<file path="src/rtl/traffic_pkg.sv">
// Shared constants for the traffic controller and lamp driver:
// colour codes, fault codes, driver state encoding and a lamp decoder.
package traffic_pkg;

   // Road colour codes as carried on the hwy/cntry buses
   localparam logic [1:0] COL_RED     = 2'd0;
   localparam logic [1:0] COL_YELLOW  = 2'd1;
   localparam logic [1:0] COL_GREEN   = 2'd2;
   localparam logic [1:0] COL_INVALID = 2'd3;

   // Fault codes reported on fault_code
   localparam logic [1:0] FC_NONE         = 2'd0;
   localparam logic [1:0] FC_CONFLICT     = 2'd1;
   localparam logic [1:0] FC_INVALID      = 2'd2;
   localparam logic [1:0] FC_SHORT_YELLOW = 2'd3;

   // Lamp driver state encoding
   localparam logic [1:0] ST_STARTUP = 2'd0;
   localparam logic [1:0] ST_NORMAL  = 2'd1;
   localparam logic [1:0] ST_FAULT   = 2'd2;

   typedef struct packed {
      logic r;
      logic y;
      logic g;
   } lamp_t;

   // One-hot lamp decode of a colour code; an invalid code lights nothing
   function automatic lamp_t decode_colour(input logic [1:0] code);
      lamp_t l;
      l = '0;
      case (code)
         COL_RED:    l.r = 1'b1;
         COL_YELLOW: l.y = 1'b1;
         COL_GREEN:  l.g = 1'b1;
         default:    l = '0;
      endcase
      return l;
   endfunction

endpackage

</file>
<file path="src/rtl/traffic_flash_gen.sv">
// Flash generator for fault mode: a FLASH_DIV prescaler driving a phase
// toggle. While restart is high the phase is held "on" and the prescaler
// is parked at zero, so every fault entry begins with a full "on" period.
module traffic_flash_gen #(
   parameter int FLASH_DIV = 8
) (
   input  logic clock,
   input  logic clear,
   input  logic restart,
   output logic phase
);

   localparam int CW = (FLASH_DIV > 1) ? $clog2(FLASH_DIV) : 1;

   logic [CW-1:0] div_cnt;

   // Prescaler wraps at FLASH_DIV-1 and toggles the phase on each wrap
   always_ff @(posedge clock or posedge clear) begin
      if (clear) begin
         div_cnt <= '0;
         phase   <= 1'b1;
      end else if (restart) begin
         div_cnt <= '0;
         phase   <= 1'b1;
      end else if (div_cnt == CW'(FLASH_DIV - 1)) begin
         div_cnt <= '0;
         phase   <= ~phase;
      end else begin
         div_cnt <= div_cnt + 1'b1;
      end
   end

endmodule

</file>
<file path="src/rtl/traffic_lamp_driver.sv">
// Lamp driver and conflict monitor. Decodes the highway and country colour
// codes into registered one-hot lamps, enforces an all-red start-up
// interval, and latches into flashing-yellow safe mode on any unsafe
// sample until an operator acknowledges with safe inputs present.
module traffic_lamp_driver
   import traffic_pkg::*;
#(
   parameter int STARTUP_RED = 4,
   parameter int FLASH_DIV   = 8,
   parameter int MIN_YELLOW  = 1
) (
   input  logic       clock,
   input  logic       clear,
   input  logic [1:0] hwy,
   input  logic [1:0] cntry,
   input  logic       fault_ack,
   output logic       hwy_r,
   output logic       hwy_y,
   output logic       hwy_g,
   output logic       cntry_r,
   output logic       cntry_y,
   output logic       cntry_g,
   output logic       fault,
   output logic [1:0] fault_code
);

   localparam int SW = $clog2(STARTUP_RED + 1);
   localparam int DW = $clog2(MIN_YELLOW + 1);
   localparam logic [SW-1:0] START_LOAD = SW'(STARTUP_RED - 1);
   localparam logic [DW-1:0] DWELL_MAX  = DW'(MIN_YELLOW);

   logic [1:0]    state;
   logic [SW-1:0] start_cnt;
   logic [DW-1:0] hwy_dwell;
   logic [DW-1:0] cntry_dwell;
   logic [1:0]    shown_hwy;
   logic [1:0]    shown_cntry;
   logic [1:0]    fault_code_q;

   logic          conflict;
   logic          invalid;
   logic          short_hwy;
   logic          short_cntry;
   logic [1:0]    fault_det;
   logic          exit_ok;
   logic          flash_phase;
   lamp_t         hwy_l;
   lamp_t         cntry_l;

   traffic_flash_gen #(
      .FLASH_DIV(FLASH_DIV)
   ) u_flash (
      .clock  (clock),
      .clear  (clear),
      .restart(state != ST_FAULT),
      .phase  (flash_phase)
   );

   // Unsafe-sample checks in priority order: conflict, invalid, short yellow
   always_comb begin
      conflict    = (hwy != COL_RED) && (cntry != COL_RED);
      invalid     = (hwy == COL_INVALID) || (cntry == COL_INVALID);
      // A non-zero dwell means the previous NORMAL sample was YELLOW
      short_hwy   = (hwy != COL_YELLOW) && (hwy_dwell != '0) && (hwy_dwell < DWELL_MAX);
      short_cntry = (cntry != COL_YELLOW) && (cntry_dwell != '0) && (cntry_dwell < DWELL_MAX);
      fault_det   = FC_NONE;
      if (conflict)
         fault_det = FC_CONFLICT;
      else if (invalid)
         fault_det = FC_INVALID;
      else if (short_hwy || short_cntry)
         fault_det = FC_SHORT_YELLOW;
      exit_ok = fault_ack && !invalid && ((hwy == COL_RED) || (cntry == COL_RED));
   end

   // Driver state machine, start-up timer, displayed codes and fault latch
   always_ff @(posedge clock or posedge clear) begin
      if (clear) begin
         state        <= ST_STARTUP;
         start_cnt    <= START_LOAD;
         shown_hwy    <= COL_RED;
         shown_cntry  <= COL_RED;
         fault_code_q <= FC_NONE;
      end else begin
         case (state)
            ST_STARTUP: begin
               // Preload red so the first NORMAL cycle does not show stale codes
               shown_hwy   <= COL_RED;
               shown_cntry <= COL_RED;
               if (start_cnt == '0)
                  state <= ST_NORMAL;
               else
                  start_cnt <= start_cnt - 1'b1;
            end
            ST_NORMAL: begin
               if (fault_det != FC_NONE) begin
                  state        <= ST_FAULT;
                  fault_code_q <= fault_det;
               end else begin
                  shown_hwy   <= hwy;
                  shown_cntry <= cntry;
               end
            end
            ST_FAULT: begin
               if (exit_ok) begin
                  state        <= ST_STARTUP;
                  start_cnt    <= START_LOAD;
                  fault_code_q <= FC_NONE;
               end
            end
            default: begin
               state     <= ST_STARTUP;
               start_cnt <= START_LOAD;
            end
         endcase
      end
   end

   // Yellow dwell counters: count consecutive YELLOW samples, saturating
   always_ff @(posedge clock or posedge clear) begin
      if (clear) begin
         hwy_dwell   <= '0;
         cntry_dwell <= '0;
      end else if (state == ST_NORMAL) begin
         if (hwy != COL_YELLOW)
            hwy_dwell <= '0;
         else if (hwy_dwell != DWELL_MAX)
            hwy_dwell <= hwy_dwell + 1'b1;
         if (cntry != COL_YELLOW)
            cntry_dwell <= '0;
         else if (cntry_dwell != DWELL_MAX)
            cntry_dwell <= cntry_dwell + 1'b1;
      end else begin
         hwy_dwell   <= '0;
         cntry_dwell <= '0;
      end
   end

   // Lamp pattern selected by state: all-red, decoded codes, or flash
   always_comb begin
      hwy_l   = decode_colour(shown_hwy);
      cntry_l = decode_colour(shown_cntry);
      case (state)
         ST_STARTUP: begin
            hwy_l   = '{r: 1'b1, y: 1'b0, g: 1'b0};
            cntry_l = '{r: 1'b1, y: 1'b0, g: 1'b0};
         end
         ST_FAULT: begin
            hwy_l   = '{r: 1'b0, y: flash_phase, g: 1'b0};
            cntry_l = '{r: 1'b0, y: flash_phase, g: 1'b0};
         end
         default: ;
      endcase
   end

   // Output register stage; gives the one-cycle sample-to-lamp latency
   always_ff @(posedge clock or posedge clear) begin
      if (clear) begin
         hwy_r      <= 1'b1;
         hwy_y      <= 1'b0;
         hwy_g      <= 1'b0;
         cntry_r    <= 1'b1;
         cntry_y    <= 1'b0;
         cntry_g    <= 1'b0;
         fault      <= 1'b0;
         fault_code <= FC_NONE;
      end else begin
         hwy_r      <= hwy_l.r;
         hwy_y      <= hwy_l.y;
         hwy_g      <= hwy_l.g;
         cntry_r    <= cntry_l.r;
         cntry_y    <= cntry_l.y;
         cntry_g    <= cntry_l.g;
         fault      <= (state == ST_FAULT);
         fault_code <= fault_code_q;
      end
   end

endmodule

</file>
<file path="config.mk">
export PLATFORM = ihp-sg13g2
export DESIGN_NAME = traffic_lamp_driver
export DESIGN_NICKNAME = d
export VERILOG_FILES = /design/src/rtl/traffic_pkg.sv /design/src/rtl/traffic_flash_gen.sv /design/src/rtl/traffic_lamp_driver.sv
export SDC_FILE = /design/constraint.sdc
export NUM_CORES = 1
export LEC_CHECK = 0
export ABC_CLOCK_PERIOD_IN_PS = 800
export BUFFER_PORTS_ARGS = -buffer_cell sg13g2_buf_2
export CORE_AREA = 18 18 82 85
export DETAILED_ROUTE_END_ITERATION = 12
export DIE_AREA = 0 0 100 103
export PLACE_DENSITY = 0.83
export SYNTH_ARGS = -nofsm -noshare
export SYNTH_HDL_FRONTEND = slang
export SYNTH_SLANG_ARGS = --single-unit
</file>
<file path="constraint.sdc">
create_clock -name clock -period 0.8 [get_ports clock]
set_input_delay 0.04 -clock clock [delete_from_list [all_inputs] [get_ports clock]]
set_output_delay 0.04 -clock clock [all_outputs]
set_load 0.01 [all_outputs]
</file>
* Yosys cells after proc, flatten, opt, wreduce, memory -nomap -nowiden
Cells that the tools add are included. W data, S select, Z words.
Cells by class: add/subtract/negate cells 4, $lt $le $gt $ge 2, equality and inequality tests 17, mux-type cells 34, bitwise logic cells 2, reductions and logical operators 27
Operator list (count):
- $mux W2 | 9
- $mux W1 | 14
- $mux W3 | 4
- $ne A2 B2 Y1 const B | 6
- $pmux W2 S2 | 3
- $pmux W3 S2 | 2
- $reduce_bool A2 Y1 | 6
- $eq A2 B2 Y1 const B | 5
- $logic_not A2 Y1 | 5
- $pmux W3 S3 | 1
- $reduce_and A3 Y1 | 3
- $logic_and A1 B1 Y1 | 7
- $eq A2 B1 Y1 const B | 3
- $pmux W2 S3 | 1
- $ne A2 B1 Y1 const B | 2
- $add A3 B1 Y3 const B | 1
- $eq A3 B3 Y1 const B | 1
- $logic_not A3 Y1 | 1
- $logic_or A1 B1 Y1 | 3
- $sub A3 B1 Y3 const B | 1
- $add A1 B1 Y1 const B | 2
- $lt A1 B1 Y1 const B | 2
- $not A1 Y1 | 2
- $reduce_and A2 Y1 | 1
- $logic_not A1 Y1 | 1
Word-level totals: flip-flop bits (word level) 26, bits of input ports 7, output and inout bits 9, logic and storage cells 103

* Depth between registers and ports, before layout
Gate-level depths: netlist of the first run.
depth after elaboration 10, gate-level depth with buffers 5, gate-level depth less buffers 5

* Modules after synthesis
From an unflattened synthesis of the first run, not the netlist that was laid out.
Unflattened totals: cell total of the unflattened synthesis 115, area, all modules 1997.6 µm²
By module, submodules not included:
- traffic_lamp_driver | times used 1, cells each 100, area an instance 1701.8 µm², seq. area each 979.8 µm²
- traffic_flash_gen | times used 1, cells each 15, area an instance 295.7 µm², seq. area each 196.0 µm²

* Least setup slack after synthesis of the first run
No wires, ideal clock.
path type flip-flop to flip-flop, start point register state[0], end point register state[0], setup time 116 ps, arrival 657 ps, required time 684 ps, slack 27 ps, cell stages (with the launch flop) 6, buffers on the path 1, period minus slack after synthesis 773 ps, path through dfrbpq_1 buf_1 nor2b_1 nand3_1 o21ai_1 and2_1
On the way: word-level cells in the longest chain between the ends 3, elaborated cells on any way between the ends 8, those cells by class eq/ne: 5; mux: 1; reduce/logical: 2
Ends and longest elaborated chain:
- from (decl) | RTL line traffic_lamp_driver.sv:32 | logic [1:0] state;
- from (signal assigned) | RTL line traffic_lamp_driver.sv:79 | state <= ST_STARTUP;
- from (signal assigned) | RTL line traffic_lamp_driver.sv:91 | state <= ST_NORMAL;
- from (signal assigned) | RTL line traffic_lamp_driver.sv:97 | state <= ST_FAULT;
- $eq A2 B1 Y1, or another cell as far along | RTL line traffic_lamp_driver.sv:85 | case (state)
- $ne A2 B2 Y1 (no source line)
- $reduce_and A3 Y1 (no source line)
Parallel ways exist; a longest one is shown, timed or not. A chain may end at the register's enable or synchronous reset.

* Final worst setup path of the first run
start point register state[0], end point register fault_code_q[0]
On the way: word-level cells in the longest chain between the ends 3, elaborated cells on any way between the ends 7, those cells by class eq/ne: 4; mux: 1; reduce/logical: 2
Ends and longest elaborated chain:
- $eq A2 B1 Y1 or $eq A2 B2 Y1 (tied branches) | RTL line traffic_lamp_driver.sv:85
- $ne A2 B2 Y1 (no source line) or $reduce_bool A2 Y1 (tied branches)
- $reduce_and A3 Y1 (no source line)
- to (signal assigned) | RTL line traffic_lamp_driver.sv:98 | fault_code_q <= fault_det;
- to (decl) | RTL line traffic_lamp_driver.sv:38 | logic [1:0] fault_code_q;
Parallel ways exist; a longest one is shown, timed or not.

==> flow_metrics.env, run 1 <==
export IMPL_fin_crit_sh=0.967
export IMPL_netlist_instances=109
export IMPL_synth_ff_type="dfrbpq_1"
export IMPL_finalPower_uw=3490
export IMPL_path_cells="nand2b_2 -> inv_2 -> nand2_1 -> or2_2 -> a21o_1"
export IMPL_status="finished clean"
export IMPL_start_util=0.472
export IMPL_worst_r2r_endpoint="fault_code_q[0]"
export IMPL_synth_top_area_cell="dfrbpq_1"
export IMPL_peakVddDrop_v=0.00651
export IMPL_wirelength_metal2_mm=1.59
export IMPL_synth_compound_area_share=0.142
export IMPL_finalSetupViolCount=0
export IMPL_synth_comb_area_leader="simple AND/OR/NAND/NOR gates"
export IMPL_critPathBufInv=1
export IMPL_nNetsFinal=151
export IMPL_worst_slew_pin_slew_ps=160
export IMPL_hold_path_class="input pin to flop"
export IMPL_ys_types=22
export IMPL_synthSimpleGateAreaFrac=0.169
export IMPL_synth_top_cell_area_share=0.611
export IMPL_synth_seq_cells=24
export IMPL_syn_area_mm2=0.00192
export IMPL_rsz0062_at_grt="true"
export IMPL_maxSlewHeadroom=0.936
export IMPL_synth_seq_area_share=0.611
export IMPL_drt_wirelength_per_cell_um=21.2
export IMPL_diodes=0
export IMPL_numCtsBuffers=5
export IMPL_area_growth_pct=15.9
export IMPL_p_leak_uw=0.125
export IMPL_place_detailed_hpwl_mm=2.29
export IMPL_min_delay_worst_endpoint="shown_hwy[0]"
export IMPL_yosysMostFrequentCell="dfrbpq_1"
export IMPL_syn_nets=116
export IMPL_die_area_mm2=0.0103
export IMPL_cts_sink_count=24
export IMPL_first_global_vias=854
export IMPL_taps=0
export IMPL_dr_pass1_iters=4
export IMPL_setup_slack_ps=26.8
export IMPL_drc=0
export IMPL_critical_path_top_delay_family="simple AND/OR/NAND/NOR gates"
export IMPL_pin_count=16
export IMPL_rr_startpoint="state[0]"
export IMPL_synth_xor_area_share=0.0226
export IMPL_yosysWarnings=1
export IMPL_clockBufferDepth=2
export IMPL_core_mm2=0.00407
export IMPL_nFillCells=227
export IMPL_worst_setup_path_start_kind="flop"
export IMPL_drt_iter0_drc=58
export IMPL_maxSlewViolCount=0
export IMPL_ant_nets=0
export IMPL_grt_usage=0.0442
export IMPL_worstPathMaxFanout=4
export IMPL_wl_mm=3.01
export IMPL_endpoint_kind="flop"
export IMPL_io_buffers=15
export IMPL_fp_dieW_um=100
export IMPL_p_per_area_mw_per_mm2=1560
export IMPL_tritoncts="built"
export IMPL_wl_metal4_um=76
export IMPL_gp_congestion=0.510
export IMPL_fmax_mhz=1290
export IMPL_vias=868
export IMPL_ff2ff_path_depth=5
export IMPL_grt_overflow=0
export IMPL_grt_pass1_wl_mm=4.93
export IMPL_path_class="flop to flop"
export IMPL_yosys_top_cells_count="dfrbpq_1, inv_1, nor2_1, o21ai_1, nand2_1"
export IMPL_cap_violations=0
export IMPL_skew_ps=5.78
export IMPL_vias_per_cell=6.11
export IMPL_holdWs_ps=36.7
export IMPL_avgSynthCellArea_um2=17.6
export IMPL_drive_above_1_share=0.275
export IMPL_synth_area_mux_share=0
export IMPL_drv_fanout=0
export IMPL_ctsHoldBuffers=0
export IMPL_clk_latency_ps=200
export IMPL_arrival_ps=870
export IMPL_antenna_found_initial=0
export IMPL_max_stage_delay_ps=210
export IMPL_cp_slowest_cell="dfrbpq_2"
export IMPL_synth_area_leaders="dfrbpq_1, o21ai_1, nor2_1"
export IMPL_root_buffer="buf_2"
export IMPL_grt_max_degree=9
export IMPL_h_tree_depth=2
export IMPL_die_h_um=103
export IMPL_min_path_cells=3
export IMPL_rows=17
export IMPL_rrSetupSlack_ps=30
export IMPL_hold_path_startpoint="hwy[0]"
export IMPL_place_ws_ps=-24.2
export IMPL_hold_viol=0
export IMPL_placed_cell_area_mm2=0.00214
export IMPL_wl_metal3_mm=1.34
export IMPL_tns_ps=0
export IMPL_period_minus_slack_ps=773
export IMPL_path_clk_slew_ps=60
export IMPL_critPathRequiredTime_ps=900
export IMPL_stdcell_area_mm2=0.00223
## per-stage QoR
stage / std cells / utilization
finish: 142 / 0.548
global route: 142 / 0.548
CTS: 140 / 0.537
detailed placement: 135 / 0.526
global placement: 135 / 0.526
floorplan: 109 / -
## report_power, final
| group | internal, µW | total (µW) | switching (µW) |
|---|---|---|---|
| registers | 2130 | 2270 | 140 |
| clock network | 125 | 356 | 231 |
| logic | 395 | 861 | 467 |
## worst reg2reg max path, stage delays in order (launching register included)
cell and delay, ps:
dfrbpq_2 210, nand2b_2 110, inv_2 40, nand2_1 70, or2_2 140, a21o_1 100
## state kept, by name, summed over array words and instances (netlist names)
name / cells
u_flash.div_cnt: 3
fault: 1
cntry_y: 1
fault_code: 2
hwy_r: 1
shown_cntry: 2
state: 2
cntry_r: 1
hwy_y: 1
hwy_g: 1
start_cnt: 3
u_flash.phase: 1
cntry_g: 1
shown_hwy: 2
fault_code_q: 2
## metal layers
metal	up-vias	global-route usage	share of wire
Metal1	447	-	-
Metal2	398	0.111	0.53
Metal3	23	0.0696	0.45
Metal4	0	0	0.025
Metal5	-	0	0
## how the worst max path moves through the flow
stage                     startpoint              end  slack (ps)  cells after the start
final                       state[0]  fault_code_q[0]          30                      5
after global routing        state[0]     start_cnt[1]         -40                      5
after CTS                   state[1]  fault_code_q[0]           5                      5
after detailed placement    cntry[0]     shown_hwy[0]         -20                      7
after global placement      cntry[0]     shown_hwy[1]          30                      7
after floorplan             state[0]         state[0]          30                      5
## kinds of logic after synthesis
kind of cell | after synthesis
buffers and inverters | 17
AO/OA/AOI/OAI | 27
XOR/XNOR | 3
flip-flops | 24
AND/OR/NAND/NOR | 38
## what timing repair did
| action | 4_1_cts | 5_1_grt |
|---|---|---|
| setup buffers | 0 | 2 |
| gates resized for setup | 0 | 9 |
| hold endpoints to repair | 0 | 0 |
| endpoints found under the setup margin | 0 | 14 |
## cells in the final DEF (no fill, tap or decap)
master / synthesis / final
inv_1: 14 / 12
nand3_1: 3 / 3
nor4_2: 0 / 1
dfrbpq_1: 24 / 22
nand2b_2: 1 / 1
nor2_2: 2 / 3
nor2_1: 12 / 11
nor2b_2: 0 / 1
and2_1: 4 / 4
buf_2: 0 / 27
buf_1: 2 / 9
a21oi_1: 6 / 6
nor3_1: 2 / 2
and3_1: 1 / 1
or2_2: 2 / 2
a22oi_1: 5 / 5
o21ai_1: 11 / 11
xnor2_1: 1 / 1
inv_2: 0 / 2
nand2_1: 9 / 9
a21o_1: 4 / 4
xor2_1: 2 / 2
a221oi_1: 1 / 1
dfrbpq_2: 0 / 2
## cell type report
| class | instances | area, µm² | share of cell area |
|---|---|---|---|
| Inverter | 14 | 79.8 | 0.0358 |
| Timing Repair Buffer | 31 | 265 | 0.119 |
| Sequential cell | 24 | 1180 | 0.529 |
| Clock buffer | 5 | 45.4 | 0.0203 |
| Multi-Input combinational cell | 68 | 660 | 0.296 |
(Power assumes the default switching activity.)
==> inputs of run 2 (changes only) <==
--- a/config.mk
+++ b/config.mk
@@ -5,12 +5,12 @@
 export SDC_FILE = /design/constraint.sdc
 export NUM_CORES = 1
 export LEC_CHECK = 0
-export ABC_CLOCK_PERIOD_IN_PS = 800
+export ABC_CLOCK_PERIOD_IN_PS = 810
 export BUFFER_PORTS_ARGS = -buffer_cell sg13g2_buf_2
 export CORE_AREA = 18 18 82 85
 export DETAILED_ROUTE_END_ITERATION = 12
 export DIE_AREA = 0 0 100 103
-export PLACE_DENSITY = 0.83
+export PLACE_DENSITY = 0.8
 export SYNTH_ARGS = -nofsm -noshare
 export SYNTH_HDL_FRONTEND = slang
 export SYNTH_SLANG_ARGS = --single-unit
==> constraint.sdc (replaced) <==
create_clock -name clock -period 0.81 [get_ports clock]
set_input_delay 0.0405 -clock clock [delete_from_list [all_inputs] [get_ports clock]]
set_output_delay 0.0405 -clock clock [all_outputs]
set_load 0.01 [all_outputs]
==> flow_metrics.env, run 2 (synthesis results as in run 1) <==
export IMPL_status="finished clean"
export IMPL_worst_r2r_endpoint="state[1]"
export IMPL_final_common_cell="buf_2"
export IMPL_antenna_found_initial=0
export IMPL_vias_per_cell=5.81
export IMPL_wirelength_metal2_mm=1.62
export IMPL_core_mm2=0.00407
export IMPL_reg_top3="start_cnt (3), u_flash.div_cnt (3)"
export IMPL_multi_input_area_um2=650
export IMPL_cap_violations=0
export IMPL_period_minus_slack_ps=773
export IMPL_place_ws_ps=-11.1
export IMPL_crit_start="state[0]"
export IMPL_skew_ps=6.93
export IMPL_path_class="flop to flop"
export IMPL_p_per_area_mw_per_mm2=1560
export IMPL_hold_viol=0
export IMPL_ff2ff_path_depth=6
export IMPL_worst_setup_path_start_kind="flop"
export IMPL_root_buffer="buf_2"
export IMPL_finalSetupViolCount=0
export IMPL_rsz0062_at_grt="true"
export IMPL_drt_wirelength_per_cell_um=21.5
export IMPL_diodes=0
export IMPL_fin_crit_sh=0.955
export IMPL_numCtsBuffers=5
export IMPL_grt_overflow=0
export IMPL_drt_iter0_drc=55
export IMPL_grt_max_degree=9
export IMPL_grt_pass1_wl_mm=4.93
export IMPL_worst_slew_pin_slew_ps=213
export IMPL_p_leak_uw=0.125
export IMPL_wl_mm=3.03
export IMPL_drv_fanout=0
export IMPL_drive_above_1_share=0.248
export IMPL_clockBufferDepth=2
export IMPL_arrival_ps=860
export IMPL_gp_congestion=0.510
export IMPL_top_layer="Metal4"
export IMPL_rr_startpoint="state[0]"
export IMPL_tritoncts="built"
export IMPL_taps=0
export IMPL_maxSlewHeadroom=0.915
export IMPL_seq_area_mm2=0.00118
export IMPL_nFillCells=233
export IMPL_peakVddDrop_v=0.0181
export IMPL_hold_path_class="input pin to flop"
export IMPL_wl_metal4_um=76
export IMPL_place_detailed_hpwl_mm=2.28
export IMPL_io_buffers=15
export IMPL_area_growth_pct=15.9
export IMPL_worstPathMaxFanout=4
export IMPL_rows=17
export IMPL_setup_slack_ps=36.7
export IMPL_critPathCapture="state[1]"
export IMPL_rrSetupSlack_ps=40
export IMPL_grt_usage=0.0444
export IMPL_start_util=0.472
export IMPL_fp_dieW_um=100
export IMPL_post_route_util=0.548
export IMPL_final_cell_mix="buf_2, dfrbpq_1, inv_1"
export IMPL_first_global_vias=858
export IMPL_critPathRequiredTime_ps=900
export IMPL_nNetsFinal=150
export IMPL_ant_nets=0
export IMPL_maxSlewViolCount=0
export IMPL_path_clk_slew_ps=70
export IMPL_dr_pass1_iters=4
export IMPL_cts_sink_count=24
export IMPL_die_h_um=103
export IMPL_endpoint_kind="flop"
export IMPL_ctsHoldBuffers=0
export IMPL_clk_latency_ps=200
export IMPL_die_area_mm2=0.0103
export IMPL_drc=0
export IMPL_pin_count=16
export IMPL_fmax_mhz=1290
export IMPL_vias=819
export IMPL_h_tree_depth=2
export IMPL_wl_metal3_mm=1.33
run 2: report_power, final:
part	internal [µW]	switching [µW]
clock	124	230
sequential	2100	129
combinational	411	477
run 2: worst min path at each step:
| stage | start | endpoint | slack (ps) | cells past startpoint |
|---|---|---|---|---|
| after floorplan | cntry[0] | shown_cntry[0] | 150 | 2 |
| after global placement | fault_code_q[0] | fault_code[0] | 200 | 0 |
| after detailed placement | fault_code_q[0] | fault_code[0] | 210 | 0 |
| after CTS | hwy[0] | shown_hwy[0] | 30 | 3 |
| after global routing | hwy[0] | shown_hwy[0] | 10 | 3 |
| final | hwy[0] | shown_hwy[0] | 30 | 3 |
run 2: cell type report:
| class | count | share of cell area |
|---|---|---|
| sequential | 24 | 0.529 |
| inverter | 14 | 0.0366 |
| multi-input combinational | 68 | 0.291 |
| timing repair buffer | 30 | 0.123 |
| clock buffer | 5 | 0.0203 |
run 2: timing repair:
action,4_1_cts,5_1_grt
setup buffers,0,1
setup endpoints to repair,2,8
pin swaps,0,1
gates resized for setup,1,9
run 2: metrics by stage:
step           hold slack [ps]  cell area [µm²]  power, µW  std cells  setup TNS (ps)
2_1_floorplan              149             1920       2730        109               0
3_3_place_gp               197             2140       3040        135               0
3_5_place_dp               211             2140       3080        135           -11.1
4_1_cts                   25.0             2190       3420        140               0
5_1_grt                   12.6             2230       3680        141           -70.5
6_report                  31.1             2230       3470        141               0
run 2: metal layers:
layer	global-route usage	vias to the layer above
Metal1	-	445
Metal2	0.111	358
Metal3	0.0703	16
Metal4	0	0
Metal5	0	-
run 2: critical path, stage by stage (launching register included):
cell	delay (ps)
dfrbpq_2	210
nand2b_2	130
inv_4	40
buf_8	70
o21ai_1	80
buf_1	100
nand2_1	30
==> inputs of run 3 (changes only) <==
--- a/config.mk
+++ b/config.mk
@@ -7,10 +7,11 @@
 export LEC_CHECK = 0
 export ABC_CLOCK_PERIOD_IN_PS = 810
 export BUFFER_PORTS_ARGS = -buffer_cell sg13g2_buf_2
-export CORE_AREA = 18 18 82 85
+export CORE_AREA = 22 22 86 89
 export DETAILED_ROUTE_END_ITERATION = 12
-export DIE_AREA = 0 0 100 103
+export DIE_AREA = 0 0 108 111
 export PLACE_DENSITY = 0.8
+export SLEW_MARGIN = 10
 export SYNTH_ARGS = -nofsm -noshare
 export SYNTH_HDL_FRONTEND = slang
 export SYNTH_SLANG_ARGS = --single-unit
==> flow_metrics.env, run 3 (synthesis results as in run 1) <==
export IMPL_fp_dieW_um=108
export IMPL_drv_fanout=0
export IMPL_cap_violations=0
export IMPL_cts_sink_count=24
export IMPL_drive_above_1_share=0.270
export IMPL_worstPathMaxFanout=5
export IMPL_ff2ff_path_depth=5
export IMPL_grt_pass1_wl_mm=5.00
export IMPL_wl_mm=3.12
export IMPL_tritoncts="built"
export IMPL_final_cell_mix="buf_2, dfrbpq_1, inv_1"
export IMPL_final_common_cell="buf_2"
export IMPL_first_global_vias=861
export IMPL_seq_area_mm2=0.00118
export IMPL_die_area_mm2=0.0120
export IMPL_min_delay_worst_endpoint="shown_hwy[0]"
export IMPL_violations="setup timing"
export IMPL_endpoint_kind="flop"
export IMPL_root_buffer="buf_2"
export IMPL_hold_path_startpoint="hwy[0]"
export IMPL_peakVddDrop_v=0.00807
export IMPL_clk_latency_ps=200
export IMPL_path_clk_slew_ps=70
export IMPL_skew_ps=6.03
export IMPL_grt_usage=0.0378
export IMPL_drt_wirelength_per_cell_um=22.1
export IMPL_maxSlewViolCount=0
export IMPL_grt_overflow=0
export IMPL_path_class="flop to flop"
export IMPL_ant_nets=0
export IMPL_place_detailed_hpwl_mm=2.35
export IMPL_period_minus_slack_ps=815
export IMPL_clockBufferDepth=2
export IMPL_h_tree_depth=2
export IMPL_antenna_found_initial=0
export IMPL_min_path_cells=3
export IMPL_nFillCells=239
export IMPL_worst_r2r_endpoint="start_cnt[0]"
export IMPL_pin_count=16
export IMPL_rsz0062_at_grt="true"
export IMPL_tns_ps=-8.78
export IMPL_maxSlewHeadroom=0.919
export IMPL_finalSetupViolCount=2
export IMPL_post_route_util=0.539
export IMPL_die_h_um=111
export IMPL_fin_crit_sh=1.01
export IMPL_setup_slack_ps=-4.65
export IMPL_nNetsFinal=150
export IMPL_p_per_area_mw_per_mm2=1570
export IMPL_hold_viol=0
export IMPL_status="finished with violations"
export IMPL_drc=0
export IMPL_rr_startpoint="state[0]"
export IMPL_vias=829
export IMPL_hold_path_class="input pin to flop"
export IMPL_critPathRequiredTime_ps=880
export IMPL_dr_pass1_iters=4
export IMPL_taps=0
export IMPL_p_leak_uw=0.126
export IMPL_core_mm2=0.00410
export IMPL_rrSetupSlack_ps=-5
export IMPL_diodes=0
export IMPL_rows=17
export IMPL_drt_iter0_drc=53
export IMPL_area_growth_pct=15.0
export IMPL_multi_input_area_um2=650
export IMPL_worst_setup_path_start_kind="flop"
export IMPL_gp_congestion=0.495
export IMPL_holdWs_ps=29.1
export IMPL_worst_slew_pin_slew_ps=204
export IMPL_io_buffers=15
export IMPL_reg_top3="start_cnt (3), u_flash.div_cnt (3)"
export IMPL_fmax_mhz=1230
export IMPL_arrival_ps=890
export IMPL_start_util=0.469
export IMPL_grt_max_degree=9
export IMPL_numCtsBuffers=5
export IMPL_vias_per_cell=5.88
run 3: what timing repair did:
action | in CTS | in global routing
gates resized for setup | 1 | 8
setup buffers | 0 | 3
endpoints found under the setup margin | 1 | 8
pin swaps | 0 | 2
hold buffers | 0 | 0
run 3: per-stage QoR:
stage          instances  power (µW)  instance area [µm²]  setup WS [ps]
2_1_floorplan        109        2730                 1920           37.4
3_3_place_gp         133        3030                 2120          -30.8
3_5_place_dp         133        3070                 2120          -30.0
4_1_cts              138        3410                 2170           12.5
5_1_grt              141        3630                 2210          -51.1
6_report             141        3470                 2210          -4.65
run 3: worst max-delay path: stages, from the launching register on:
cell and delay (ps):
dfrbpq_2 220, nand2b_2 120, inv_2 40, buf_2 80, o21ai_1 100, o21ai_1 110
run 3: final cells by class:
| class | instances | area share |
|---|---|---|
| Clock buffer | 5 | 0.0205 |
| Inverter | 14 | 0.0353 |
| Timing Repair Buffer | 30 | 0.117 |
| Sequential cell | 24 | 0.533 |
| Multi-Input combinational cell | 68 | 0.294 |
run 3: per-layer routing:
layer | part of all wire | wire (µm) | vias up | track usage
Metal3 | 0.44 | 1360 | 8 | 0.0594
Metal2 | 0.55 | 1730 | 378 | 0.0972
Metal1 | - | - | 443 | -
Metal4 | 0.011 | 35 | 0 | 0
Metal5 | 0 | 0 | - | 0
run 3: worst max path at each step:
| stage | endpoint | start | cells after the start |
|---|---|---|---|
| after global placement | state[0] | cntry[0] | 7 |
| after global routing | start_cnt[0] | state[0] | 5 |
| final | start_cnt[0] | state[0] | 5 |
| after floorplan | state[0] | state[0] | 5 |
| after CTS | fault_code_q[0] | state[0] | 5 |
| after detailed placement | state[0] | cntry[0] | 7 |
run 3: power by group:
part / internal, µW / switching (µW) / total, µW
logic: 393 / 478 / 871
registers: 2110 / 137 / 2240
clock network: 123 / 228 / 351
